This design was run with a modified .lib file in place of the original IHP SG13G2 PDK's. Gate delays, capacitances and power were changed (see the excerpt below), so these are not the results of the original IHP SG13G2. The PDK's .lef, .gds and wire RC files are unchanged.

$ cat src/rtl/special_color_pipe_if.sv
// special_color_pipe_if: pixel-in / colour-out handshake bundle for special_color_pipe.
interface special_color_pipe_if #(
   parameter int CH_W   = 5,
   parameter int NUM_CH = 3
);
   logic                   pix_valid, pix_ready, top_semi, win_fx;
   logic [2:0]             top_id, bot_id;
   logic [NUM_CH*CH_W-1:0] color0, color1, out_color;
   logic                   out_valid, out_ready;
   modport master (
      output pix_valid, top_id, bot_id, top_semi, win_fx, color0, color1, out_ready,
      input  pix_ready, out_valid, out_color
   );
   modport slave (
      input  pix_valid, top_id, bot_id, top_semi, win_fx, color0, color1, out_ready,
      output pix_ready, out_valid, out_color
   );
endinterface

$ cat src/rtl/special_color_pipe.sv
// special_color_pipe: 3-stage blend/brighten/darken colour effect pipeline with shadowed config.
// Optional blend statistics counter enabled by SPECIAL_COLOR_PIPE_STATS_EN.
module special_color_pipe #(
   parameter int CH_W   = 5,
   parameter int NUM_CH = 3,
   parameter int COEF_W = 5
) (
   input  logic                 clock,
   input  logic                 reset,
   input  logic [2:0]           cfg_we,
   input  logic [15:0]          cfg_data,
   input  logic                 line_start,
   special_color_pipe_if.slave  px,
   output logic [15:0]          blend_count
);
   localparam int W   = NUM_CH * CH_W;
   localparam int P_W = CH_W + 5;
   localparam logic [CH_W-1:0] MAX = '1;
   typedef enum logic [1:0] {FX_NONE, FX_ALPHA, FX_BRIGHT, FX_DARK} fx_t;
   logic [15:0]           sh_cnt_q, sh_cnt_d, sh_alpha_q, sh_alpha_d, sh_y_q, sh_y_d;
   logic [15:0]           ac_cnt_q, ac_cnt_d, ac_alpha_q, ac_alpha_d, ac_y_q, ac_y_d;
   logic                  v1_q, v1_d, v2_q, v2_d, v3_q, v3_d;
   fx_t                   fx1_q, fx1_d, fx2_q, fx2_d;
   logic [4:0]            eva1_q, eva1_d, evb1_q, evb1_d, evy1_q, evy1_d;
   logic [W-1:0]          a1_q, a1_d, b1_q, b1_d, a2_q, a2_d, out_q, out_d;
   logic [NUM_CH*P_W-1:0] p0_q, p0_d, p1_q, p1_d;
   logic                  adv, t1, t2, unused_act;
   logic [1:0]            mode;
   logic [CH_W-1:0]       ca, cb, cc;
   logic [4:0]            c0;
   logic [P_W-1:0]        q0;
   logic [P_W:0]          sum;
   function automatic logic [4:0] sat16(input logic [COEF_W-1:0] f);
      return (32'(f) > 32'd16) ? 5'd16 : 5'(f);
   endfunction
   assign unused_act = ^{ac_cnt_q, ac_alpha_q, ac_y_q};
   always_comb begin
      adv        = ~v3_q | px.out_ready;
      sh_cnt_d   = cfg_we[0] ? cfg_data : sh_cnt_q;
      sh_alpha_d = cfg_we[1] ? cfg_data : sh_alpha_q;
      sh_y_d     = cfg_we[2] ? cfg_data : sh_y_q;
      // a write landing with line_start goes straight through to the active copy
      ac_cnt_d   = line_start ? sh_cnt_d : ac_cnt_q;
      ac_alpha_d = line_start ? sh_alpha_d : ac_alpha_q;
      ac_y_d     = line_start ? sh_y_d : ac_y_q;
      mode       = ac_cnt_q[7:6];
      t1         = px.top_id < 3'd6 && ac_cnt_q[{1'b0, px.top_id}];
      t2         = px.bot_id < 3'd6 && ac_cnt_q[{1'b1, px.bot_id}];
      fx1_d      = (px.top_semi && t2) ? FX_ALPHA : !(t1 && px.win_fx) ? FX_NONE :
                   mode == 2'd1 ? (t2 ? FX_ALPHA : FX_NONE) : fx_t'(mode);
      eva1_d     = sat16(ac_alpha_q[COEF_W-1:0]);
      evb1_d     = sat16(ac_alpha_q[8 +: COEF_W]);
      evy1_d     = sat16(ac_y_q[COEF_W-1:0]);
      v1_d       = px.pix_valid;
      a1_d       = px.color0;
      b1_d       = px.color1;
      v2_d       = v1_q;
      fx2_d      = fx1_q;
      a2_d       = a1_q;
      v3_d       = v2_q;
      p0_d = '0; p1_d = '0; out_d = '0;
      ca = '0; cb = '0; cc = '0; c0 = '0; q0 = '0; sum = '0;
      for (int k = 0; k < NUM_CH; k++) begin
         ca = a1_q[k*CH_W +: CH_W];
         cb = b1_q[k*CH_W +: CH_W];
         c0 = fx1_q == FX_ALPHA ? eva1_q : evy1_q;
         p0_d[k*P_W +: P_W] = P_W'(fx1_q == FX_BRIGHT ? MAX - ca : ca) * P_W'(c0);
         p1_d[k*P_W +: P_W] = P_W'(cb) * P_W'(evb1_q);
         cc  = a2_q[k*CH_W +: CH_W];
         q0  = p0_q[k*P_W +: P_W] >> 4;
         sum = ({1'b0, p0_q[k*P_W +: P_W]} + {1'b0, p1_q[k*P_W +: P_W]}) >> 4;
         out_d[k*CH_W +: CH_W] = fx2_q == FX_ALPHA  ? (sum > (P_W+1)'(MAX) ? MAX : sum[CH_W-1:0]) :
                                 fx2_q == FX_BRIGHT ? cc + q0[CH_W-1:0] :
                                 fx2_q == FX_DARK   ? cc - q0[CH_W-1:0] : cc;
      end
   end
   always_ff @(posedge clock or posedge reset)
      if (reset) begin
         sh_cnt_q <= '0; sh_alpha_q <= '0; sh_y_q <= '0;
         ac_cnt_q <= '0; ac_alpha_q <= '0; ac_y_q <= '0;
         v1_q <= 1'b0; v2_q <= 1'b0; v3_q <= 1'b0;
         fx1_q <= FX_NONE; fx2_q <= FX_NONE;
         eva1_q <= '0; evb1_q <= '0; evy1_q <= '0;
         a1_q <= '0; b1_q <= '0; a2_q <= '0; p0_q <= '0; p1_q <= '0; out_q <= '0;
      end else begin
         sh_cnt_q <= sh_cnt_d; sh_alpha_q <= sh_alpha_d; sh_y_q <= sh_y_d;
         ac_cnt_q <= ac_cnt_d; ac_alpha_q <= ac_alpha_d; ac_y_q <= ac_y_d;
         if (adv) begin
            v1_q <= v1_d; fx1_q <= fx1_d; eva1_q <= eva1_d; evb1_q <= evb1_d; evy1_q <= evy1_d;
            a1_q <= a1_d; b1_q <= b1_d;
            v2_q <= v2_d; fx2_q <= fx2_d; a2_q <= a2_d; p0_q <= p0_d; p1_q <= p1_d;
            v3_q <= v3_d; out_q <= out_d;
         end
      end
   assign px.pix_ready = adv;
   assign px.out_valid = v3_q;
   assign px.out_color = out_q;
`ifdef SPECIAL_COLOR_PIPE_STATS_EN
   logic        fx3_q, fx3_d;
   logic [15:0] blend_q, blend_d;
   always_comb begin
      fx3_d   = fx2_q != FX_NONE;
      blend_d = line_start ? 16'd0 :
                (v3_q && px.out_ready && fx3_q && blend_q != 16'hFFFF) ? blend_q + 16'd1 : blend_q;
   end
   always_ff @(posedge clock or posedge reset)
      if (reset) begin
         fx3_q   <= 1'b0;
         blend_q <= '0;
      end else begin
         blend_q <= blend_d;
         if (adv) fx3_q <= fx3_d;
      end
   assign blend_count = blend_q;
`else
   assign blend_count = '0;
`endif
endmodule

$ cat src/flat_wrapper.sv
// flat-port wrapper written by rule: the top's interface ports become plain ports
module special_color_pipe_flat 
#(
   parameter int CH_W   = 5,
   parameter int NUM_CH = 3,
   parameter int COEF_W = 5
)
  (clock, reset, cfg_we, cfg_data, line_start, blend_count, px_pix_valid, px_top_id, px_bot_id, px_top_semi, px_win_fx, px_color0, px_color1, px_out_ready, px_pix_ready, px_out_valid, px_out_color);
  special_color_pipe_if #(.CH_W(CH_W), .NUM_CH(NUM_CH)) px_i ();
  input  logic clock;
  input  logic reset;
  input  logic [2:0] cfg_we;
  input  logic [15:0] cfg_data;
  input  logic line_start;
  output logic [15:0] blend_count;
  input wire logic [$bits(px_i.pix_valid)-1:0] px_pix_valid;
  input wire logic [$bits(px_i.top_id)-1:0] px_top_id;
  input wire logic [$bits(px_i.bot_id)-1:0] px_bot_id;
  input wire logic [$bits(px_i.top_semi)-1:0] px_top_semi;
  input wire logic [$bits(px_i.win_fx)-1:0] px_win_fx;
  input wire logic [$bits(px_i.color0)-1:0] px_color0;
  input wire logic [$bits(px_i.color1)-1:0] px_color1;
  input wire logic [$bits(px_i.out_ready)-1:0] px_out_ready;
  output wire logic [$bits(px_i.pix_ready)-1:0] px_pix_ready;
  output wire logic [$bits(px_i.out_valid)-1:0] px_out_valid;
  output wire logic [$bits(px_i.out_color)-1:0] px_out_color;
  assign px_i.pix_valid = px_pix_valid;
  assign px_i.top_id = px_top_id;
  assign px_i.bot_id = px_bot_id;
  assign px_i.top_semi = px_top_semi;
  assign px_i.win_fx = px_win_fx;
  assign px_i.color0 = px_color0;
  assign px_i.color1 = px_color1;
  assign px_i.out_ready = px_out_ready;
  assign px_pix_ready = px_i.pix_ready;
  assign px_out_valid = px_i.out_valid;
  assign px_out_color = px_i.out_color;
  special_color_pipe #(.CH_W(CH_W), .NUM_CH(NUM_CH), .COEF_W(COEF_W)) u_core (.clock(clock), .reset(reset), .cfg_we(cfg_we), .cfg_data(cfg_data), .line_start(line_start), .px(px_i), .blend_count(blend_count));
endmodule
$ cat config.mk
export PLATFORM = ihp-sg13g2
export DESIGN_NAME = special_color_pipe_flat
export DESIGN_NICKNAME = d
export VERILOG_FILES = /design/src/rtl/special_color_pipe_if.sv /design/src/rtl/special_color_pipe.sv /design/src/flat_wrapper.sv
export SDC_FILE = /design/constraint.sdc
export NUM_CORES = 1
export LEC_CHECK = 0
export ABC_AREA = 1
export BUFFER_PORTS_ARGS = -buffer_cell sg13g2_buf_4
export CAP_MARGIN = 0
export CORE_MARGIN = 25
export CORE_UTILIZATION = 45
export DETAILED_ROUTE_END_ITERATION = 8
export GPL_ROUTABILITY_DRIVEN = 0
export LIB_FILES = /design/modified/sg13g2_stdcell_typ_1p20V_25C.lib
export PLACE_DENSITY_LB_ADDON = 0.15
export SLEW_MARGIN = 15
export SYNTH_ARGS = -nofsm -noshare
export SYNTH_HDL_FRONTEND = slang
export SYNTH_SLANG_ARGS = --single-unit
$ cat constraint.sdc
create_clock -name clock -period 6.5 [get_ports clock]
set_clock_uncertainty 0.15 [all_clocks]
set_input_delay 0.65 -clock clock [delete_from_list [all_inputs] [get_ports clock]]
set_output_delay 0.65 -clock clock [all_outputs]
set_load 0.01 [all_outputs]
$ cat ihp-sg13g2_excerpts/config.mk
# From ihp-sg13g2/config.mk (excerpt)
# The design's config.mk overrides what is set with ?=.
export DONT_USE_CELLS += \
sg13g2_lgcp_1 \
sg13g2_sighold \
sg13g2_slgcp_1 \
sg13g2_dfrbp_2
export IO_PLACER_V ?= Metal2
export IO_PLACER_H ?= Metal3
export CORE_MARGIN ?= 17.5
export PLACE_DENSITY ?= 0.65
export MIN_ROUTING_LAYER    ?= Metal2
export MAX_ROUTING_LAYER    ?= Metal5
$ cat ihp-sg13g2_excerpts/tech.lef
# From ihp-sg13g2/lef/sg13g2_tech.lef (excerpt)
LAYER Metal1
  TYPE ROUTING ;
  DIRECTION HORIZONTAL ;
  PITCH 0.42 ;
  WIDTH 0.16 ;
END Metal1
LAYER Metal2
  TYPE ROUTING ;
  DIRECTION VERTICAL ;
  PITCH 0.48 ;
  WIDTH 0.20 ;
END Metal2
LAYER Metal3
  TYPE ROUTING ;
  DIRECTION HORIZONTAL ;
  PITCH 0.42 ;
  WIDTH 0.20 ;
END Metal3
LAYER Metal4
  TYPE ROUTING ;
  DIRECTION VERTICAL ;
  PITCH 0.48 ;
  WIDTH 0.20 ;
END Metal4
LAYER Metal5
  TYPE ROUTING ;
  DIRECTION HORIZONTAL ;
  PITCH 0.42 ;
  WIDTH 0.20 ;
END Metal5
# From ihp-sg13g2/lef/sg13g2_stdcell.lef (excerpt)
SITE CoreSite
  CLASS CORE ;
  SIZE 0.48 BY 3.78 ;
END CoreSite
$ cat ihp-sg13g2_excerpts/setRC.tcl
# From ihp-sg13g2/setRC.tcl (excerpt)
# kohm/um and pF/um, for estimates until the routed wires are extracted.
set_layer_rc -layer Metal2 -resistance 2.53519E-03 -capacitance 1.69121E-04
set_layer_rc -layer Metal3 -resistance 1.54329E-03 -capacitance 1.82832E-04
set_layer_rc -layer Metal4 -resistance 6.31424E-04 -capacitance 1.66454E-04
set_layer_rc -layer Metal5 -resistance 6.84051E-04 -capacitance 8.57431E-05
set_wire_rc -signal -resistance 2.07259E-03 -capacitance 1.73072E-04
set_wire_rc -clock -resistance 2.48603E-03 -capacitance 1.44812E-04
$ cat ihp-sg13g2_excerpts/modified/cells.lib
/* Modified .lib (not the original IHP SG13G2 values) */
/* Excerpt of the modified library that the flow read. It holds, for a selection of cell families,
   the type with the most total area after synthesis (run 1). Some cells of the worst setup path
   after synthesis (run 1) are included. Some of that path's arcs have their delay table, with only
   the index points near the path's slews and loads. Where several tables fit an arc's edges, the
   slowest sets its delay; tables that set no delay on this path are left out. The other tables are
   samples, cut to their first index points. Other cells, attributes and tables are omitted. */
/* /design/modified/sg13g2_stdcell_typ_1p20V_25C.lib (modified) */
library (sg13g2_stdcell_typ_1p20V_25C) {
  delay_model : table_lookup;
  capacitive_load_unit (1,pf);
  leakage_power_unit : "1pW";
  time_unit : "1ns";
  voltage_unit : "1V";
  nom_voltage : 1.2;
  power_lut_template (POWER_7x7ds1) {
    variable_1 : input_transition_time;
    variable_2 : total_output_net_capacitance;
  }
  lu_table_template (TIMING_DELAY_7x7ds1) {
    variable_1 : input_net_transition;
    variable_2 : total_output_net_capacitance;
  }
  power_lut_template (passive_POWER_7x1ds1) {
    variable_1 : input_transition_time;
  }
  cell (sg13g2_a21oi_1) {
    area : 9.072;
    cell_leakage_power : 80.1339;
    pin (Y) {
      direction : "output";
      function : "!((A1*A2)+B1)";
      timing () {
        related_pin : "A1";
        timing_sense : negative_unate;
        timing_type : combinational;
        cell_rise (TIMING_DELAY_7x7ds1) {
          index_1 ("0.0186, 0.0966");
          index_2 ("0.001, 0.0234");
          values ( \
            "0.0722417, 0.275203", \
            "0.111878, 0.325189" \
          );
        }
      }
    }
    pin (A1) {
      direction : "input";
      capacitance : 0.00343587;
    }
    pin (A2) {
      direction : "input";
      capacitance : 0.00347642;
    }
    pin (B1) {
      direction : "input";
      capacitance : 0.00328125;
    }
  }
  cell (sg13g2_and2_1) {
    area : 9.072;
    cell_leakage_power : 89.4465;
    pin (X) {
      direction : "output";
      function : "(A*B)";
      timing () {
        related_pin : "A";
        timing_sense : positive_unate;
        timing_type : combinational;
        cell_rise (TIMING_DELAY_7x7ds1) {
          index_1 ("0.0186, 0.0966");
          index_2 ("0.001, 0.0234, 0.039");
          values ( \
            "0.0682864, 0.139134, 0.184149", \
            "0.101442, 0.173292, 0.218228" \
          );
        }
      }
    }
    pin (A) {
      direction : "input";
      capacitance : 0.00322905;
    }
    pin (B) {
      direction : "input";
      capacitance : 0.00322087;
    }
  }
  cell (sg13g2_buf_1) {
    area : 7.2576;
    cell_leakage_power : 83.8409;
    pin (X) {
      direction : "output";
      function : "A";
    }
    pin (A) {
      direction : "input";
      capacitance : 0.00328192;
    }
  }
  cell (sg13g2_buf_8) {
    area : 23.5872;
    pin (X) {
      direction : "output";
      function : "A";
      timing () {
        related_pin : "A";
        timing_sense : positive_unate;
        timing_type : combinational;
        cell_rise (TIMING_DELAY_7x7ds1) {
          index_1 ("0.0186, 0.0966");
          index_2 ("0.001, 0.1872");
          values ( \
            "0.0759837, 0.175047", \
            "0.127403, 0.228065" \
          );
        }
      }
    }
    pin (A) {
      direction : "input";
      capacitance : 0.0124204;
    }
  }
  cell (sg13g2_dfrbpq_1) {
    area : 48.9888;
    cell_leakage_power : 474.78;
    pin (Q) {
      direction : "output";
      function : "IQ";
      timing () {
        related_pin : "CLK";
        timing_sense : non_unate;
        timing_type : rising_edge;
        cell_rise (TIMING_DELAY_7x7ds1) {
          index_1 ("0.0186, 0.0966, 0.174");
          index_2 ("0.0234, 0.039, 0.0648, 0.108");
          values ( \
            "0.319041, 0.381416, 0.484908, 0.657049", \
            "0.373971, 0.436513, 0.53949, 0.711744", \
            "0.41076, 0.473286, 0.576248, 0.748449" \
          );
        }
      }
    }
    pin (CLK) {
      direction : "input";
      capacitance : 0.00354519;
      internal_power () {
        rise_power (passive_POWER_7x1ds1) {
          index_1 ("0.0186, 0.0966, 0.174");
          values ( \
            "0.0135876, 0.0131124, 0.0131449" \
          );
        }
      }
    }
    pin (D) {
      direction : "input";
      capacitance : 0.00181711;
    }
    pin (RESET_B) {
      direction : "input";
      capacitance : 0.00651092;
    }
    ff (IQ,IQN) {
      clear : "RESET_B'";
      clocked_on : "CLK";
      next_state : "D";
    }
  }
  cell (sg13g2_inv_1) {
    area : 5.4432;
    cell_leakage_power : 58.593;
    pin (Y) {
      direction : "output";
      function : "!(A)";
    }
    pin (A) {
      direction : "input";
      capacitance : 0.00324022;
    }
  }
  cell (sg13g2_inv_4) {
    area : 10.8864;
    pin (Y) {
      direction : "output";
      function : "!(A)";
      timing () {
        related_pin : "A";
        timing_sense : negative_unate;
        timing_type : combinational;
        cell_rise (TIMING_DELAY_7x7ds1) {
          index_1 ("0.0966, 0.174");
          index_2 ("0.001, 0.0936");
          values ( \
            "0.0400751, 0.163603", \
            "0.0489825, 0.206839" \
          );
        }
      }
    }
    pin (A) {
      direction : "input";
      capacitance : 0.0126798;
    }
  }
  cell (sg13g2_mux2_1) {
    area : 18.144;
    cell_leakage_power : 130.56;
    pin (X) {
      direction : "output";
      function : "(!S*A0)+(S*A1)";
      timing () {
        related_pin : "A0";
        timing_sense : positive_unate;
        timing_type : combinational;
        cell_rise (TIMING_DELAY_7x7ds1) {
          index_1 ("0.0186, 0.0966");
          index_2 ("0.001, 0.0234, 0.039");
          values ( \
            "0.0785401, 0.148746, 0.192875", \
            "0.113845, 0.184382, 0.228606" \
          );
        }
      }
    }
    pin (A0) {
      direction : "input";
      capacitance : 0.00294738;
    }
    pin (A1) {
      direction : "input";
      capacitance : 0.00305769;
    }
    pin (S) {
      direction : "input";
      capacitance : 0.00535333;
    }
  }
  cell (sg13g2_nand2_1) {
    area : 7.2576;
    cell_leakage_power : 36.5605;
    pin (Y) {
      direction : "output";
      function : "!(A*B)";
      timing () {
        related_pin : "A";
        timing_sense : negative_unate;
        timing_type : combinational;
        cell_rise (TIMING_DELAY_7x7ds1) {
          index_1 ("0.0186, 0.0966");
          index_2 ("0.001, 0.0234");
          values ( \
            "0.0308965, 0.11813", \
            "0.0594396, 0.176138" \
          );
        }
      }
      internal_power () {
        related_pin : "B";
        rise_power (POWER_7x7ds1) {
          index_1 ("0.0186, 0.0966");
          index_2 ("0.001, 0.0234, 0.039");
          values ( \
            "0.00141943, 0.00152679, 0.00150883", \
            "0.00130842, 0.00142773, 0.00143152" \
          );
        }
      }
    }
    pin (A) {
      direction : "input";
      capacitance : 0.00349198;
    }
    pin (B) {
      direction : "input";
      capacitance : 0.00360353;
    }
  }
  cell (sg13g2_nand2_2) {
    area : 10.8864;
    pin (Y) {
      direction : "output";
      function : "!(A*B)";
      timing () {
        related_pin : "A";
        timing_sense : negative_unate;
        timing_type : combinational;
        cell_rise (TIMING_DELAY_7x7ds1) {
          index_1 ("0.0186, 0.0966, 0.174");
          index_2 ("0.001, 0.0468, 0.078");
          values ( \
            "0.0278049, 0.117903, 0.17689", \
            "0.0530018, 0.175919, 0.236953", \
            "0.0651764, 0.22163, 0.289888" \
          );
        }
      }
    }
    pin (A) {
      direction : "input";
      capacitance : 0.00676586;
    }
    pin (B) {
      direction : "input";
      capacitance : 0.00691289;
    }
  }
  cell (sg13g2_nor2_1) {
    area : 7.2576;
    cell_leakage_power : 51.4126;
    pin (Y) {
      direction : "output";
      function : "!(A+B)";
    }
    pin (A) {
      direction : "input";
      capacitance : 0.00440899;
    }
    pin (B) {
      direction : "input";
      capacitance : 0.00423264;
    }
  }
  cell (sg13g2_nor2_2) {
    area : 10.8864;
    pin (Y) {
      direction : "output";
      function : "!(A+B)";
      timing () {
        related_pin : "B";
        timing_sense : negative_unate;
        timing_type : combinational;
        cell_fall (TIMING_DELAY_7x7ds1) {
          index_1 ("0.0186, 0.0966");
          index_2 ("0.001, 0.0234");
          values ( \
            "0.0237085, 0.0571325", \
            "0.04636, 0.10446" \
          );
        }
      }
    }
    pin (A) {
      direction : "input";
      capacitance : 0.00841481;
    }
    pin (B) {
      direction : "input";
      capacitance : 0.00812626;
    }
  }
  cell (sg13g2_o21ai_1) {
    area : 9.072;
    cell_leakage_power : 112.71;
    pin (Y) {
      direction : "output";
      function : "!((A1+A2)*B1)";
      timing () {
        related_pin : "A1";
        timing_sense : negative_unate;
        timing_type : combinational;
        cell_rise (TIMING_DELAY_7x7ds1) {
          index_1 ("0.0186, 0.0966");
          index_2 ("0.001, 0.0234, 0.039");
          values ( \
            "0.078873, 0.26388, 0.390561", \
            "0.112511, 0.302118, 0.429133" \
          );
        }
      }
    }
    pin (A1) {
      direction : "input";
      capacitance : 0.00387728;
    }
    pin (A2) {
      direction : "input";
      capacitance : 0.00384169;
    }
    pin (B1) {
      direction : "input";
      capacitance : 0.00369107;
    }
  }
  cell (sg13g2_or2_1) {
    area : 9.072;
    cell_leakage_power : 78.1286;
    pin (X) {
      direction : "output";
      function : "(A+B)";
      timing () {
        related_pin : "A";
        timing_sense : positive_unate;
        timing_type : combinational;
        cell_rise (TIMING_DELAY_7x7ds1) {
          index_1 ("0.0186, 0.0966, 0.174");
          index_2 ("0.001, 0.0234, 0.039");
          values ( \
            "0.0952597, 0.206756, 0.280158", \
            "0.158066, 0.270447, 0.343939", \
            "0.19857, 0.31242, 0.385842" \
          );
        }
      }
    }
    pin (A) {
      direction : "input";
      capacitance : 0.00328344;
    }
    pin (B) {
      direction : "input";
      capacitance : 0.00305517;
    }
  }
  cell (sg13g2_tielo) {
    area : 7.2576;
    cell_leakage_power : 54.3771;
    pin (L_LO) {
      direction : "output";
      function : "0";
    }
  }
  cell (sg13g2_xnor2_1) {
    area : 14.5152;
    cell_leakage_power : 97.3835;
    pin (Y) {
      direction : "output";
      function : "!(A^B)";
      internal_power () {
        related_pin : "B";
        rise_power (POWER_7x7ds1) {
          index_1 ("0.0186, 0.0966, 0.174");
          index_2 ("0.001, 0.0234, 0.039");
          values ( \
            "0.00914786, 0.00910984, 0.0089023", \
            "0.00876009, 0.00894139, 0.00889733", \
            "0.00876651, 0.00895742, 0.00889418" \
          );
        }
      }
    }
    pin (A) {
      direction : "input";
      capacitance : 0.00567801;
    }
    pin (B) {
      direction : "input";
      capacitance : 0.00513919;
    }
  }
  cell (sg13g2_xor2_1) {
    area : 14.5152;
    pin (X) {
      direction : "output";
      function : "(A^B)";
      timing () {
        related_pin : "B";
        timing_sense : positive_unate;
        timing_type : combinational;
        when : "!A";
        cell_rise (TIMING_DELAY_7x7ds1) {
          index_1 ("0.0966, 0.174, 0.3294");
          index_2 ("0.001, 0.0234");
          values ( \
            "0.135905, 0.30315", \
            "0.163159, 0.330501", \
            "0.203397, 0.37115" \
          );
        }
      }
    }
    pin (A) {
      direction : "input";
      capacitance : 0.00580272;
    }
    pin (B) {
      direction : "input";
      capacitance : 0.00518697;
    }
  }
}
(results with the modified .lib)
==> After elaboration in Yosys (flattened, before gate mapping) <==
Index checks and enable logic that the tools add are counted.
{ "word_totals": {"in_bits": 62, "elab_cells": 90, "reg_bits": 224, "output_inout_bits": 33} }
{ "classes": {"eq_ne": 6, "n_mul": 6, "reduce_logical": 4, "addsub": 12, "magnitude_cmp": 10, "n_mux": 30, "n_bitwise": 2} }
{ "op_table": {"columns": ["operator", "n"], "rows": [
  ["$mux 5", 16],
  ["$mux 16", 3],
  ["$add 10x10->11", 3],
  ["$mul 10x5->10", 3],
  ["$mul 5x5->10", 3],
  ["$mux 10", 3],
  ["$gt 7x5->1 const B", 3],
  ["$sub 5x5->6 const A", 3],
  ["$add 5x5->5", 3],
  ["$gt 5x5->1 const B", 3],
  ["$sub 5x5->5", 3],
  ["$bmux 1 s3", 2],
  ["$eq 2x1->1 const B", 3],
  ["$eq 2x2->1 const B", 3],
  ["$lt 3x3->1 const B", 2],
  ["$mux 2", 3],
  ["$lt 3x5->1 const B", 1],
  ["$lt 4x5->1 const B", 1],
  ["$logic_and 1x1->1", 4],
  ["$mux 1", 3],
  ["$not 1->1", 1],
  ["$or 1x1->1", 1]
]} }

==> Depth between registers and ports, before layout <==
Gate-level depths: netlist (run 1).
{ "depth": {"depth_word": 7, "mapped_depth": 25, "depth_no_buf": 24} }

==> Worst setup path before layout (run 1) <==
No wires, ideal clock.
{ "synth_path": {"kind": "register to register", "start": "register u_core.fx1_q[0]", "end": "register u_core.p0_q[7]", "n_path_buf": 1, "path_slack_ps": 3124, "arrival_time_ps": 3046, "synth_period_minus_slack_ps": 3376, "t_required_ps": 6170, "stages_incl_launch_ff": 23, "setup_time_ps": 180, "cell_sequence": "dfrbpq_1 > nand2_2 > nand2_2 > nand2_2 > inv_4 > buf_8 > nor2_2 > xnor2_1 > xor2_1 > xnor2_1 > nand2_1 > nand2_1 > nand2_1 > nand2_1 > nand2_2 > inv_1 > nand2_1 > nor3_1 > nand2_2 > nand2_1 > nand2_2 > nand3_1 > nand2_2"} }
{ "synth_between": {"elab_chain_len": 3, "word_cells_on_any_way": 5, "cone_classes": "mul (1); eq/ne (2); mux (2)"} }
{ "synth_rtl": {"columns": ["item", "line_no", "rtl"], "rows": [
  ["start, declared", "special_color_pipe.sv:23", "fx_t fx1_q, fx1_d, fx2_q, fx2_d;"],
  ["start signal, assigned", "special_color_pipe.sv:82", "fx1_q <= FX_NONE; fx2_q <= FX_NONE;"],
  ["start signal, assigned", "special_color_pipe.sv:89", "v1_q <= v1_d; fx1_q <= fx1_d; eva1_q <= eva1_d; evb1_q <= evb1_d; evy1_q <= evy1_d;"],
  ["$eq 2x2->1 or $eq 2x1->1 (tied branches)", "special_color_pipe.sv:67, special_color_pipe.sv:66", null],
  ["$mux 10 or $mux 5 (tied branches)", "special_color_pipe.sv:67, special_color_pipe.sv:66", null],
  ["$mul 10x5->10 (*)", "special_color_pipe.sv:67", "p0_d[k*P_W +: P_W] = P_W'(fx1_q == FX_BRIGHT ? MAX - ca : ca) * P_W'(c0);"],
  ["end signal, assigned", "special_color_pipe.sv:84", "a1_q <= '0; b1_q <= '0; a2_q <= '0; p0_q <= '0; p1_q <= '0; out_q <= '0;"],
  ["end signal, assigned", "special_color_pipe.sv:91", "v2_q <= v2_d; fx2_q <= fx2_d; a2_q <= a2_d; p0_q <= p0_d; p1_q <= p1_d;"],
  ["end, declared", "special_color_pipe.sv:26", "logic [NUM_CH*P_W-1:0] p0_q, p0_d, p1_q, p1_d;"]
]} }
Every way passes the cells marked *; elsewhere a longest branch is shown, timed or not.
A chain may end at the register's enable or synchronous reset.

==> Worst setup path after layout (run 1) <==
{ "layout_path": {"start": "register u_core.fx1_q[0]", "end": "register u_core.p0_q[27]"} }
Same word-level chain as after synthesis.

==> Use of the excerpt's cells after synthesis (run 1) <==
{ "synth_cell_usage": {"columns": ["cell_type", "n", "area_um2"], "rows": [
  ["dfrbpq_1", 200, 9797.8],
  ["nand2_1", 357, 2591.0],
  ["xnor2_1", 128, 1857.9],
  ["o21ai_1", 203, 1841.6],
  ["nor2_1", 202, 1466.0],
  ["xor2_1", 97, 1408.0],
  ["inv_1", 241, 1311.8],
  ["mux2_1", 56, 1016.1],
  ["buf_1", 66, 479.0],
  ["a21oi_1", 51, 462.7],
  ["nand2_2", 28, 304.8],
  ["and2_1", 31, 281.2],
  ["nor2_2", 6, 65.3],
  ["buf_8", 2, 47.2],
  ["inv_4", 3, 32.7],
  ["or2_1", 3, 27.2],
  ["tielo", 1, 7.3],
  ["types not in the excerpt (19)", 243, 2479.2],
  ["all cells", 1918, 25476.7]
]} }

==> Worst setup path after synthesis (run 1), arc by arc <==
No wires, ideal clock.
{ "synth_launch": {"kind": "register to register", "launch_clock_arrival_ns": 0.0000} }
{ "synth_arcs": {"columns": ["cell_type", "pins", "edge_in_out", "input_slew_ns", "fanout", "output_load_pF", "cell_delay_ns", "out_arrival_ns"], "rows": [
  ["dfrbpq_1", "CLK->Q", "rise->rise", 0.0000, 4, 0.0406, 0.3746, 0.3746],
  ["nand2_2", "B->Y", "rise->fall", 0.2475, 6, 0.0299, 0.2337, 0.6083],
  ["nand2_2", "A->Y", "fall->rise", 0.1687, 1, 0.0069, 0.0841, 0.6924],
  ["nand2_2", "A->Y", "rise->fall", 0.0690, 5, 0.0356, 0.1734, 0.8657],
  ["inv_4", "A->Y", "fall->rise", 0.1628, 2, 0.0210, 0.0807, 0.9464],
  ["buf_8", "A->X", "rise->rise", 0.0670, 10, 0.0555, 0.1372, 1.0835],
  ["nor2_2", "B->Y", "rise->fall", 0.0578, 1, 0.0051, 0.0435, 1.1271],
  ["xnor2_1", "B->Y", "fall->rise", 0.0782, 2, 0.0088, 0.1500, 1.2771],
  ["xor2_1", "B->X", "rise->rise", 0.1415, 2, 0.0095, 0.2153, 1.4924],
  ["xnor2_1", "A->Y", "rise->rise", 0.1458, 2, 0.0087, 0.1820, 1.6744],
  ["nand2_1", "A->Y", "rise->fall", 0.1522, 1, 0.0034, 0.1037, 1.7781],
  ["nand2_1", "A->Y", "fall->rise", 0.0759, 2, 0.0088, 0.0898, 1.8679],
  ["nand2_1", "A->Y", "rise->fall", 0.0778, 2, 0.0076, 0.1076, 1.9755],
  ["nand2_1", "A->Y", "fall->rise", 0.0934, 2, 0.0105, 0.1074, 2.0829],
  ["nand2_2", "B->Y", "rise->fall", 0.0887, 2, 0.0067, 0.0936, 2.1765],
  ["inv_1", "A->Y", "fall->rise", 0.0566, 2, 0.0107, 0.0811, 2.2576],
  ["nand2_1", "A->Y", "rise->fall", 0.0743, 2, 0.0085, 0.1123, 2.3698],
  ["nor3_1", "C->Y", "fall->rise", 0.1075, 2, 0.0103, 0.2018, 2.5716],
  ["nand2_2", "A->Y", "rise->fall", 0.2091, 4, 0.0170, 0.1605, 2.7322],
  ["nand2_1", "B->Y", "fall->rise", 0.1248, 1, 0.0069, 0.1096, 2.8417],
  ["nand2_2", "A->Y", "rise->fall", 0.0826, 1, 0.0034, 0.0696, 2.9113],
  ["nand3_1", "A->Y", "fall->rise", 0.0478, 1, 0.0069, 0.0722, 2.9836],
  ["nand2_2", "A->Y", "rise->fall", 0.0786, 1, 0.0018, 0.0625, 3.0461]
]} }
{ "synth_capture": {"arrival_time_ns": 3.0461, "t_required_ns": 6.1696, "path_slack_ns": 3.1235} }

(results with the modified .lib)
==> flow_metrics.tcl, run 1 <==
set metrics [dict create \
    synth_warnings 1 \
    cts_resized 0 \
    drv_fanout 1 \
    diodes 0 \
    die-height_microns 287.9 \
    drc 0 \
    relSlewSlack_pct 80.90 \
    io_pins 95 \
    row_count 62 \
    violations "max-fanout violations" \
    avgSynthCellArea_sq_um 13.28 \
    startpoint_type "flip-flop" \
    p_switching_w 0.002067 \
    fin_crit_ns 4.201 \
    viasPerCell 5.707 \
    ys_seq_area_share_pct 38.46 \
    status "complete, but fails checks" \
    clock_path_buffers 3 \
    io_buffers 76 \
    rsz0062_at_grt "false" \
    die_x_microns 287.9 \
    power_frac_seq_pct 45.7 \
    synth.area.mux_share_pct 3.988 \
    maxCapViolCount 0 \
    path_clk_slew_ns 0.05 \
    grt_max_degree 17 \
    die-area_sq_um 82910 \
    grtUsageTotal_pct 7.537 \
    synth-xor-area-share_pct 12.82 \
    final_common_cell "nand2_1" \
    grt_pass1_wl_mm 75.11 \
    critPathMaxFanout 6 \
    slew_viol_final 0 \
    arrival_ns 4.51 \
    required_ns 6.81 \
    synthCells 1918 \
    first_iter_violations 463 \
    yosys.area_share.simple_pct 25.15 \
    cts-root-buf "buf_8" \
    synth_comb_area_leader "simple AND/OR/NAND/NOR gates" \
    gr-total-overflow 0 \
    irDropWorstVdd_mv 4.167 \
    yosys_register_bits 200 \
    synthTopCellsByArea "dfrbpq_1 38%, nand2_1 10%, xnor2_1 7.3%" \
    powerDensity_nw_per_um2 214.7 \
    worstSetupPathType "reg -> reg" \
    n_tap_cell 0 \
    avgRoutedWirePerCell_microns 22.70 \
    p_comb_share_pct 37.1 \
    fin_crit_sh_pct 64.64 \
    leakage_nw 1665 \
    nets 2142 \
    cts_hold_buffers 0 \
    core_sq_um 55570 \
    yosysTopAreaCellShare_pct 38.46 \
    max_freq_mhz 238.0 \
    finalHoldViolCount 0 \
    clock-sinks 200 \
    synthFlopType "dfrbpq_1" \
    post-cts-setup-buffers 0 \
    syn2layout_area_growth_pct 11.09 \
    start_util_pct 45.85 \
    grt_antenna_before_repair 0 \
    clockPowerShare_pct 17.2 \
    tightest_slew_ns 0.4789 \
    ant_nets 0 \
    synth.largest_area_cell "dfrbpq_1" \
    cts_tree "done" \
    dp_hpwl_mm 38.38 \
    nFillCells 3249 \
    cp-end-kind "flip-flop" \
    cts_made_buffers 49 \
    vias 11900 \
    swShare_pct 34.02 \
    finalSetupViolations 0 \
    htreeDepth 5 \
    netlist_area_sq_um 25480 \
    routed_wl_mm 47.34 \
    clock_latency_ns 0.64 \
    grt_pass1_vias 12320 \
    fin_hold_ws_ns 0.09155 \
    first_pass_iters 5 \
    synth_compound_gate_area_share_pct 11.36 \
    hp-class "in -> reg" \
    drive_gt1_share_pct 8.821 \
    setup-tns-final_ns 0 \
    final_cell_mix "357 x nand2_1, 240 x inv_1, 203 x o21ai_1" \
    intPower_w 0.004007 \
    synth.distinct_cells 36 \
]
-- synth_stat cells, types with 3 or more instances --
| cell | n |
|---|---|
| a21o_1 | 18 |
| a21oi_1 | 51 |
| a221oi_1 | 4 |
| a22oi_1 | 28 |
| and2_1 | 31 |
| buf_1 | 66 |
| buf_2 | 4 |
| buf_4 | 5 |
| dfrbpq_1 | 200 |
| inv_1 | 241 |
| inv_2 | 6 |
| inv_4 | 3 |
| mux2_1 | 56 |
| nand2_1 | 357 |
| nand2_2 | 28 |
| nand2b_1 | 30 |
| nand3_1 | 59 |
| nand3b_1 | 13 |
| nand4_1 | 5 |
| nor2_1 | 202 |
| nor2_2 | 6 |
| nor2b_1 | 47 |
| nor3_1 | 16 |
| o21ai_1 | 203 |
| or2_1 | 3 |
| xnor2_1 | 128 |
| xor2_1 | 97 |
-- layout make-up --
class | instances | area [sq um] | share of cell area, %
Timing Repair Buffer | 174 | 1818 | 6.423
Clock buffer | 57 | 1577 | 5.571
Tie cell | 16 | 116.1 | 0.4103
Inverter | 251 | 1408 | 4.975
Multi-Input combinational cell | 1388 | 13590 | 48.00
Sequential cell | 200 | 9798 | 34.62
-- sequential cells by signal, indices dropped and copies added (netlist names) --
name / cells
u_core.a1_q: 15
u_core.a2_q: 15
u_core.ac_alpha_q: 10
u_core.ac_cnt_q: 14
u_core.ac_y_q: 5
u_core.b1_q: 15
u_core.eva1_q: 5
u_core.evb1_q: 5
u_core.evy1_q: 5
u_core.fx1_q: 2
u_core.fx2_q: 2
u_core.p0_q: 30
u_core.p1_q: 30
u_core.px.out_color: 15
u_core.px.out_valid: 1
u_core.sh_alpha_q: 10
u_core.sh_cnt_q: 14
u_core.sh_y_q: 5
u_core.v1_q: 1
u_core.v2_q: 1
-- metrics by stage --
step           cells  total power [W]  cell area (sq um)  worst slack (ns)  utilization (%)
2_1_floorplan   1933         0.004587              25590             2.381                -
3_3_place_gp    2029         0.005015              26730             2.424            48.09
3_5_place_dp    2029         0.005059              26730             2.346            48.09
4_1_cts         2086         0.006099              28300             2.318            50.93
5_1_grt         2086         0.006434              28300             1.952            50.93
6_report        2086         0.006076              28300             2.299            50.93
-- per-layer routing --
layer   track usage, %  wire, microns  part of all wire (%)
Metal2           17.60          24810                    52
Metal3           12.90          21650                    46
Metal4         0.09883            887                   1.9
Metal5               0              0                     0
-- worst max-delay path: stages (launching register included) --
cell      delay, ns
dfrbpq_1       0.43
nand2_2        0.28
inv_2          0.10
nand2_1        0.11
nand2_2        0.13
buf_1          0.28
buf_1          0.33
nor2_1         0.09
inv_1          0.11
xnor2_1        0.18
xnor2_1        0.22
xnor2_1        0.27
xnor2_1        0.19
xnor2_1        0.19
xnor2_1        0.27
nand2_2        0.19
nand2_2        0.10
nand2_2        0.09
nand2_1        0.08
nand2b_2       0.07
nand3_1        0.08
nand2_2        0.08
-- power by group through the flow --
stage / combinational (W) / sequential (W) / clock (W)
2_1_floorplan: 0.00184 / 0.00275 / 0
3_5_place_dp: 0.00225 / 0.00281 / 0
6_report: 0.00226 / 0.00278 / 0.00104
5_1_grt: 0.00252 / 0.00281 / 0.00111
4_1_cts: 0.00226 / 0.00278 / 0.00106
3_3_place_gp: 0.00221 / 0.00280 / 0
-- logic make-up (layout without fill, tap and decap cells) --
family | after synthesis | count (layout)
multiplexers | 56 | 56
other | 1 | 16
XOR/XNOR | 225 | 225
flip-flops | 200 | 200
AND/OR/NAND/NOR | 803 | 803
AO/OA/AOI/OAI | 304 | 304
buffers and inverters | 329 | 482
-- final timing paths --
path / slack, ns / start / end / cells past startpoint
max in group asynchronous: 4.13 / reset / u_core.a1_q[2] / 7
min in group asynchronous: 0.51 / reset / u_core.p0_q[18] / 3
worst max-delay path: 2.30 / u_core.fx1_q[0] / u_core.p0_q[27] / 21
worst max register to register: 2.30 / u_core.fx1_q[0] / u_core.p0_q[27] / 21
worst min register to register: 0.27 / u_core.ac_alpha_q[9] / u_core.evb1_q[1] / 2
worst min-delay path: 0.09 / px_color1[6] / u_core.b1_q[6] / 3
(Power assumes the default switching activity.)
==> run 2: changes to the inputs <==
Settings changed: ABC_AREA 1 to 0.
Clock period 6.5 ns to 3.6 ns, I/O delays scaled along.
(results with the modified .lib)
==> run 2 against run 1 <==
Compared with the run above:
- via count grew 32%
- cell area up 25%
- the run ends with max-fanout violations, negative setup slack unresolved
- largest cell class unchanged
- non-clock buffer count is 397 higher
- synthesized area up 18%
- highest routed layer is now Metal5
==> flow_metrics.tcl, run 2 <==
set metrics [dict create \
    final_common_cell "buf_1" \
    rrSetupSlack_ns -0.16 \
    hp-class "in -> reg" \
    drive_gt1_share_pct 9.727 \
    yosys_register_bits 200 \
    r2r_start "u_core.fx1_q[1]" \
    final_cell_mix "379 x buf_1, 236 x o21ai_1, 236 x nand2_1" \
    critPathMaxFanout 7 \
    setup_slack_ns -0.1555 \
    synthTopCellsByArea "dfrbpq_1 32%, xnor2_1 8.2%, mux2_1 7.5%" \
    grt_util_metal3_pct 13.91 \
    netlist_area_sq_um 30180 \
    synth.most_common_cell "nand2_1" \
    rsz0062_at_grt "true" \
    r2r-end "u_core.p0_q[18]" \
    cts_made_buffers 49 \
    routed_wl_mm 63.25 \
    drc 0 \
    grtUsagemetal4_pct 0.1395 \
    place_ws_ns -0.2455 \
    relSlewSlack_pct 79.18 \
    start_util_pct 45.47 \
    startpoint_type "flip-flop" \
    reg2reg_depth 16 \
    nets 2657 \
    critPathTopFamily "compound AO/OA/AOI/OAI gates" \
    critPathLaunch "u_core.fx1_q[1]" \
    cts-root-buf "buf_8" \
    avgSynthCellArea_sq_um 13.83 \
    reg_top3 "u_core.p0_q: 30 flops, u_core.p1_q: 30 flops" \
    ant_nets 0 \
    htreeDepth 5 \
    cts_tree "done" \
    grtUsageTotal_pct 8.607 \
    power_frac_seq_pct 43.3 \
    synth.distinct_cells 38 \
    required_ns 3.91 \
    synthCells 2183 \
    dp_hpwl_mm 49.91 \
    synth.largest_area_cell "dfrbpq_1" \
    tightest_slew_ns 0.5219 \
    diodes 0 \
    viasPerCell 6.063 \
    io_buffers 76 \
    ys_seq_area_share_pct 32.47 \
    drv_fanout 1 \
    top_usage_layer "Metal2" \
    violations "max-fanout violations, negative setup slack" \
    p_comb_share_pct 40.8 \
    clock-sinks 200 \
    hold_end "u_core.fx1_q[1]" \
    cp_slowest_stage_delay_ns 0.32 \
    layoutNonFillerInstCount 2601 \
    syn2layout_area_growth_pct 17.21 \
    clock_path_buffers 3 \
    power_w 0.01186 \
    clockPowerShare_pct 16.0 \
    die_x_microns 309.0 \
    grt_pass1_wl_mm 99.94 \
    avgRoutedWirePerCell_microns 24.32 \
    finalSetupViolations 12 \
    core_sq_um 66380 \
    yosysTopAreaCellShare_pct 32.47 \
    cp-end-kind "flip-flop" \
    fin_crit_ns 3.755 \
    n_tap_cell 0 \
    crit_buf_inv 3 \
    p_switching_w 0.004132 \
    die-area_sq_um 95470 \
    leakage_nw 1897 \
    first_iter_violations 854 \
    irDropWorstVdd_mv 7.969 \
    worstSetupPathType "reg -> reg" \
    max_freq_mhz 266.3 \
    fin_crit_sh_pct 104.3 \
    cpMostUsedCell "xnor2_1" \
    synth_warnings 1 \
    grt_max_degree 17 \
    grt_pass1_vias 15850 \
    gr-total-overflow 0 \
    path_clk_slew_ns 0.04 \
    arrival_ns 4.06 \
    grt_antenna_before_repair 0 \
    intPower_w 0.007726 \
    dp_cells 2457 \
    slew_viol_final 0 \
    holdPathStages 4 \
    clock_latency_ns 0.65 \
    vias 15770 \
    swShare_pct 34.84 \
    first_pass_iters 5 \
    cp_slowest_cell "dfrbpq_2" \
    synthFlopType "dfrbpq_1" \
    finalHoldViolCount 0 \
    gr-usage-metal2_pct 21.10 \
    die-height_microns 309.0 \
    io_pins 95 \
    maxCapViolCount 0 \
    critical_path.cell_chain "buf_2, nand2b_2, buf_2, mux2_1, a221oi_1, o21ai_1, xnor2_1, xnor2_1, xnor2_1, nand3_1, a21oi_2, buf_1, nor2_1, o21ai_1, a21oi_1, or3_1" \
    row_count 68 \
    powerDensity_nw_per_um2 335.3 \
    min_from "px_win_fx" \
    synth_common_cells "241 x nand2_1, 236 x o21ai_1, 200 x dfrbpq_1" \
    status "complete, but fails checks" \
]
run 2: changes by cell type after synthesis, sizes merged, moves of 30 or more:
| cell | change |
|---|---|
| inv | -181 |
| buf | +147 |
| nand2 | -143 |
| a21oi | +102 |
| mux2 | +70 |
| a221oi | +48 |
| xnor2 | +42 |
| and2 | +38 |
| nor2 | -34 |
| o21ai | +33 |
| or2 | +33 |
| a21o | +30 |
run 2: worst min-delay path, stage by stage:
cell     delay, ns
buf_4         0.08
nor2b_1       0.10
nand4_1       0.10
o21ai_1       0.16
run 2: worst max-delay path by stage:
stage / end / slack [ns] / cells after the start
global route: u_core.p0_q[18] / -0.39 / 15
detailed placement: u_core.p0_q[18] / -0.25 / 14
CTS: u_core.p0_q[18] / -0.12 / 16
finish: u_core.p0_q[18] / -0.16 / 16
floorplan: u_core.p0_q[18] / 0.02 / 16
global placement: u_core.p0_q[18] / -0.17 / 14
run 2: metrics by stage:
stage / setup TNS [ns] / utilization, % / hold slack (ns) / cell area (sq um)
after global placement: -1.161 / 48.86 / 0.2563 / 32430
final: -0.9831 / 53.29 / 0.1158 / 35370
after global routing: -4.307 / 53.29 / 0.08042 / 35370
after floorplan: 0 / - / 0.2415 / 30300
after detailed placement: -1.938 / 48.86 / 0.2568 / 32430
after CTS: -0.6180 / 52.96 / 0.05832 / 35160
run 2: timing repair:
| action | 4_1_cts | 5_1_grt |
|---|---|---|
| gates resized for setup | 33 | 26 |
| pin swaps | 50 | 48 |
| setup endpoints to repair | 14 | 28 |
| hold buffers | 55 | 0 |
| setup buffers | 16 | 17 |
| endpoints found under the hold margin | 89 | 0 |
run 2: cell type report:
cell class / count / area (sq um)
multi-input cells: 1687 / 18040
repair buffers: 571 / 5438
flip-flops and latches: 200 / 9810
inverters: 70 / 388.3
tie cells: 16 / 116.1
clock buffers: 57 / 1577
fillers: 3889 / 31000
run 2: cells by family after synthesis:
family	synth area share, %
other cells	0.02405
simple gates	21.56
mux	7.840
xor+xnor	11.59
buf+inv	8.219
compound gates	18.30
flops	32.47
run 2: routing by layer:
metal | part of all wire (%) | routed length [microns] | vias to the layer above
Metal4 | 2.8 | 1802 | 4
Metal5 | 0.076 | 48 | -
Metal2 | 53 | 33770 | 7084
Metal3 | 44 | 27630 | 334
Metal1 | - | - | 8347
run 2: power groups by stage:
stage,Clock [W],Sequential (W),Combinational [W]
finish,0.00189,0.00513,0.00484
detailed placement,0,0.00518,0.00466
floorplan,0,0.00492,0.00380
CTS,0.00193,0.00513,0.00477
global route,0.00202,0.00520,0.00534
global placement,0,0.00516,0.00457
==> run 3: changes to the inputs <==
Settings changed: BUFFER_PORTS_ARGS -buffer_cell sg13g2_buf_4 to -buffer_cell sg13g2_buf_2.
(results with the modified .lib)
==> run 3 against run 2 <==
Compared with the run above:
- the flow still finishes with violations (max-fanout violations, negative setup slack)
- sequential share of layout area grew 0.060 points
- maximum frequency grew 1.1%
- non-clock buffer count grew 35
- largest power group unchanged
- highest routed layer unchanged
==> flow_metrics.tcl, run 3 (synthesis results as in run 2) <==
set metrics [dict create \
    drive_gt1_share_pct 9.939 \
    wl_metal4_mm 2.226 \
    powerDensity_nw_per_um2 337.2 \
    io_buffers 76 \
    grt_antenna_before_repair 0 \
    first_iter_violations 886 \
    drc 0 \
    grt_pass1_wl_mm 99.46 \
    row_count 68 \
    path_clk_slew_ns 0.04 \
    place_ws_ns -0.2652 \
    drv_fanout 1 \
    core_sq_um 66380 \
    maxCapViolCount 0 \
    clock_latency_ns 0.65 \
    n_tap_cell 0 \
    stdcell_area_sq_um 35290 \
    routed_wl_mm 63.70 \
    fin_crit_ns 3.716 \
    avgRoutedWirePerCell_microns 24.16 \
    cp-end-kind "flip-flop" \
    diodes 0 \
    die-area_sq_um 95470 \
    finalHoldViolCount 0 \
    hp-class "in -> reg" \
    final_cell_mix "414 x buf_1, 236 x o21ai_1, 233 x nand2_1" \
    irDropWorstVdd_mv 8.919 \
    io_pins 95 \
    nets 2692 \
    rsz0062_at_grt "true" \
    dp_hpwl_mm 50.18 \
    syn2layout_area_growth_pct 16.93 \
    grt_max_degree 17 \
    ant_nets 0 \
    cts_tree "done" \
    relSlewSlack_pct 83.44 \
    arrival_ns 4.02 \
    htreeDepth 5 \
    leakage_nw 1899 \
    finalSetupViolations 11 \
    slew_viol_final 0 \
    startpoint_type "flip-flop" \
    grt_pass1_vias 15730 \
    setup_slack_ns -0.1163 \
    die-height_microns 309.0 \
    clock_path_buffers 3 \
    setup-tns-final_ns -0.6991 \
    first_pass_iters 5 \
    max_freq_mhz 269.1 \
    clock-sinks 200 \
    start_util_pct 45.47 \
    gr-total-overflow 0 \
    status "complete, but fails checks" \
    tightest_slew_ns 0.4151 \
    wl_metal2_mm 33.56 \
    cts-root-buf "buf_8" \
    required_ns 3.90 \
    reg_top3 "u_core.p0_q: 30 flops, u_core.p1_q: 30 flops" \
    fin_crit_sh_pct 103.2 \
    final_common_cell "buf_1" \
    viasPerCell 6.027 \
    nFillCells 3928 \
    cts_made_buffers 49 \
    vias 15890 \
    die_x_microns 309.0 \
    routed-wl-metal3_mm 27.89 \
    critPathMaxFanout 7 \
    worstSetupPathType "reg -> reg" \
    post_dp_cell_area_sq_um 32220 \
    violations "max-fanout violations, negative setup slack" \
    grtUsageTotal_pct 8.609 \
]
run 3: worst paths after layout:
path                                            from                    to  slack (ns)  cells past startpoint
worst max-delay path                 u_core.fx1_q[1]       u_core.p0_q[28]       -0.12                     16
worst min-delay path                       px_win_fx       u_core.fx1_q[1]        0.07                      4
worst max register to register       u_core.fx1_q[1]       u_core.p0_q[28]       -0.12                     16
worst min register to register  u_core.sh_alpha_q[0]  u_core.sh_alpha_q[0]        0.27                      1
max in group asynchronous                      reset        u_core.a1_q[7]        1.67                      6
min in group asynchronous                      reset       u_core.a2_q[13]        0.47                      3
run 3: what timing repair did:
item	CTS	global route
resized for setup	27	42
pin swaps	38	58
hold endpoints to repair	91	0
setup endpoints to repair	13	31
hold buffers	53	0
setup buffers	19	29
run 3: per-layer routing:
metal / vias to the layer above / part of all wire [%] / GRT usage [%]
Metal5: - / 0.020 / 0
Metal4: 2 / 3.5 / 0.1665
Metal3: 376 / 44 / 13.95
Metal2: 7099 / 53 / 21.04
Metal1: 8411 / - / -
run 3: cell type report:
cell class / count / area (sq um) / share of cell area, %
multi-input combinational: 1687 / 18070 / 51.21
sequential: 200 / 9809 / 27.79
clock buffer: 57 / 1577 / 4.468
timing repair buffer: 606 / 5327 / 15.10
tie: 16 / 116.1 / 0.3290
inverter: 70 / 388.3 / 1.100
run 3: stage by stage:
step	instances	hold slack (ns)	power, W	util [%]
2_1_floorplan	2198	0.2415	0.008722	-
3_3_place_gp	2479	0.2564	0.009734	48.54
3_5_place_dp	2479	0.2568	0.009833	48.54
4_1_cts	2608	0.04398	0.01183	52.60
5_1_grt	2636	0.03456	0.01260	53.17
6_report	2636	0.07409	0.01190	53.17
run 3: report_power, final:
part / internal (W) / switching [W] / total, W
sequential: 0.00467 / 0.000454 / 0.00512
combinational: 0.00206 / 0.00281 / 0.00487
clock: 0.00100 / 0.000904 / 0.00191
run 3: critical path: stages (launching register included):
cell	delay, ns
dfrbpq_2	0.33
buf_2	0.16
mux2_2	0.21
mux2_2	0.23
buf_1	0.20
a22oi_1	0.37
xnor2_1	0.26
xor2_1	0.28
buf_1	0.18
buf_1	0.14
nand2_1	0.13
nand2_1	0.10
a21oi_1	0.14
o21ai_1	0.15
nand3_1	0.17
xnor2_1	0.17
a21oi_1	0.13
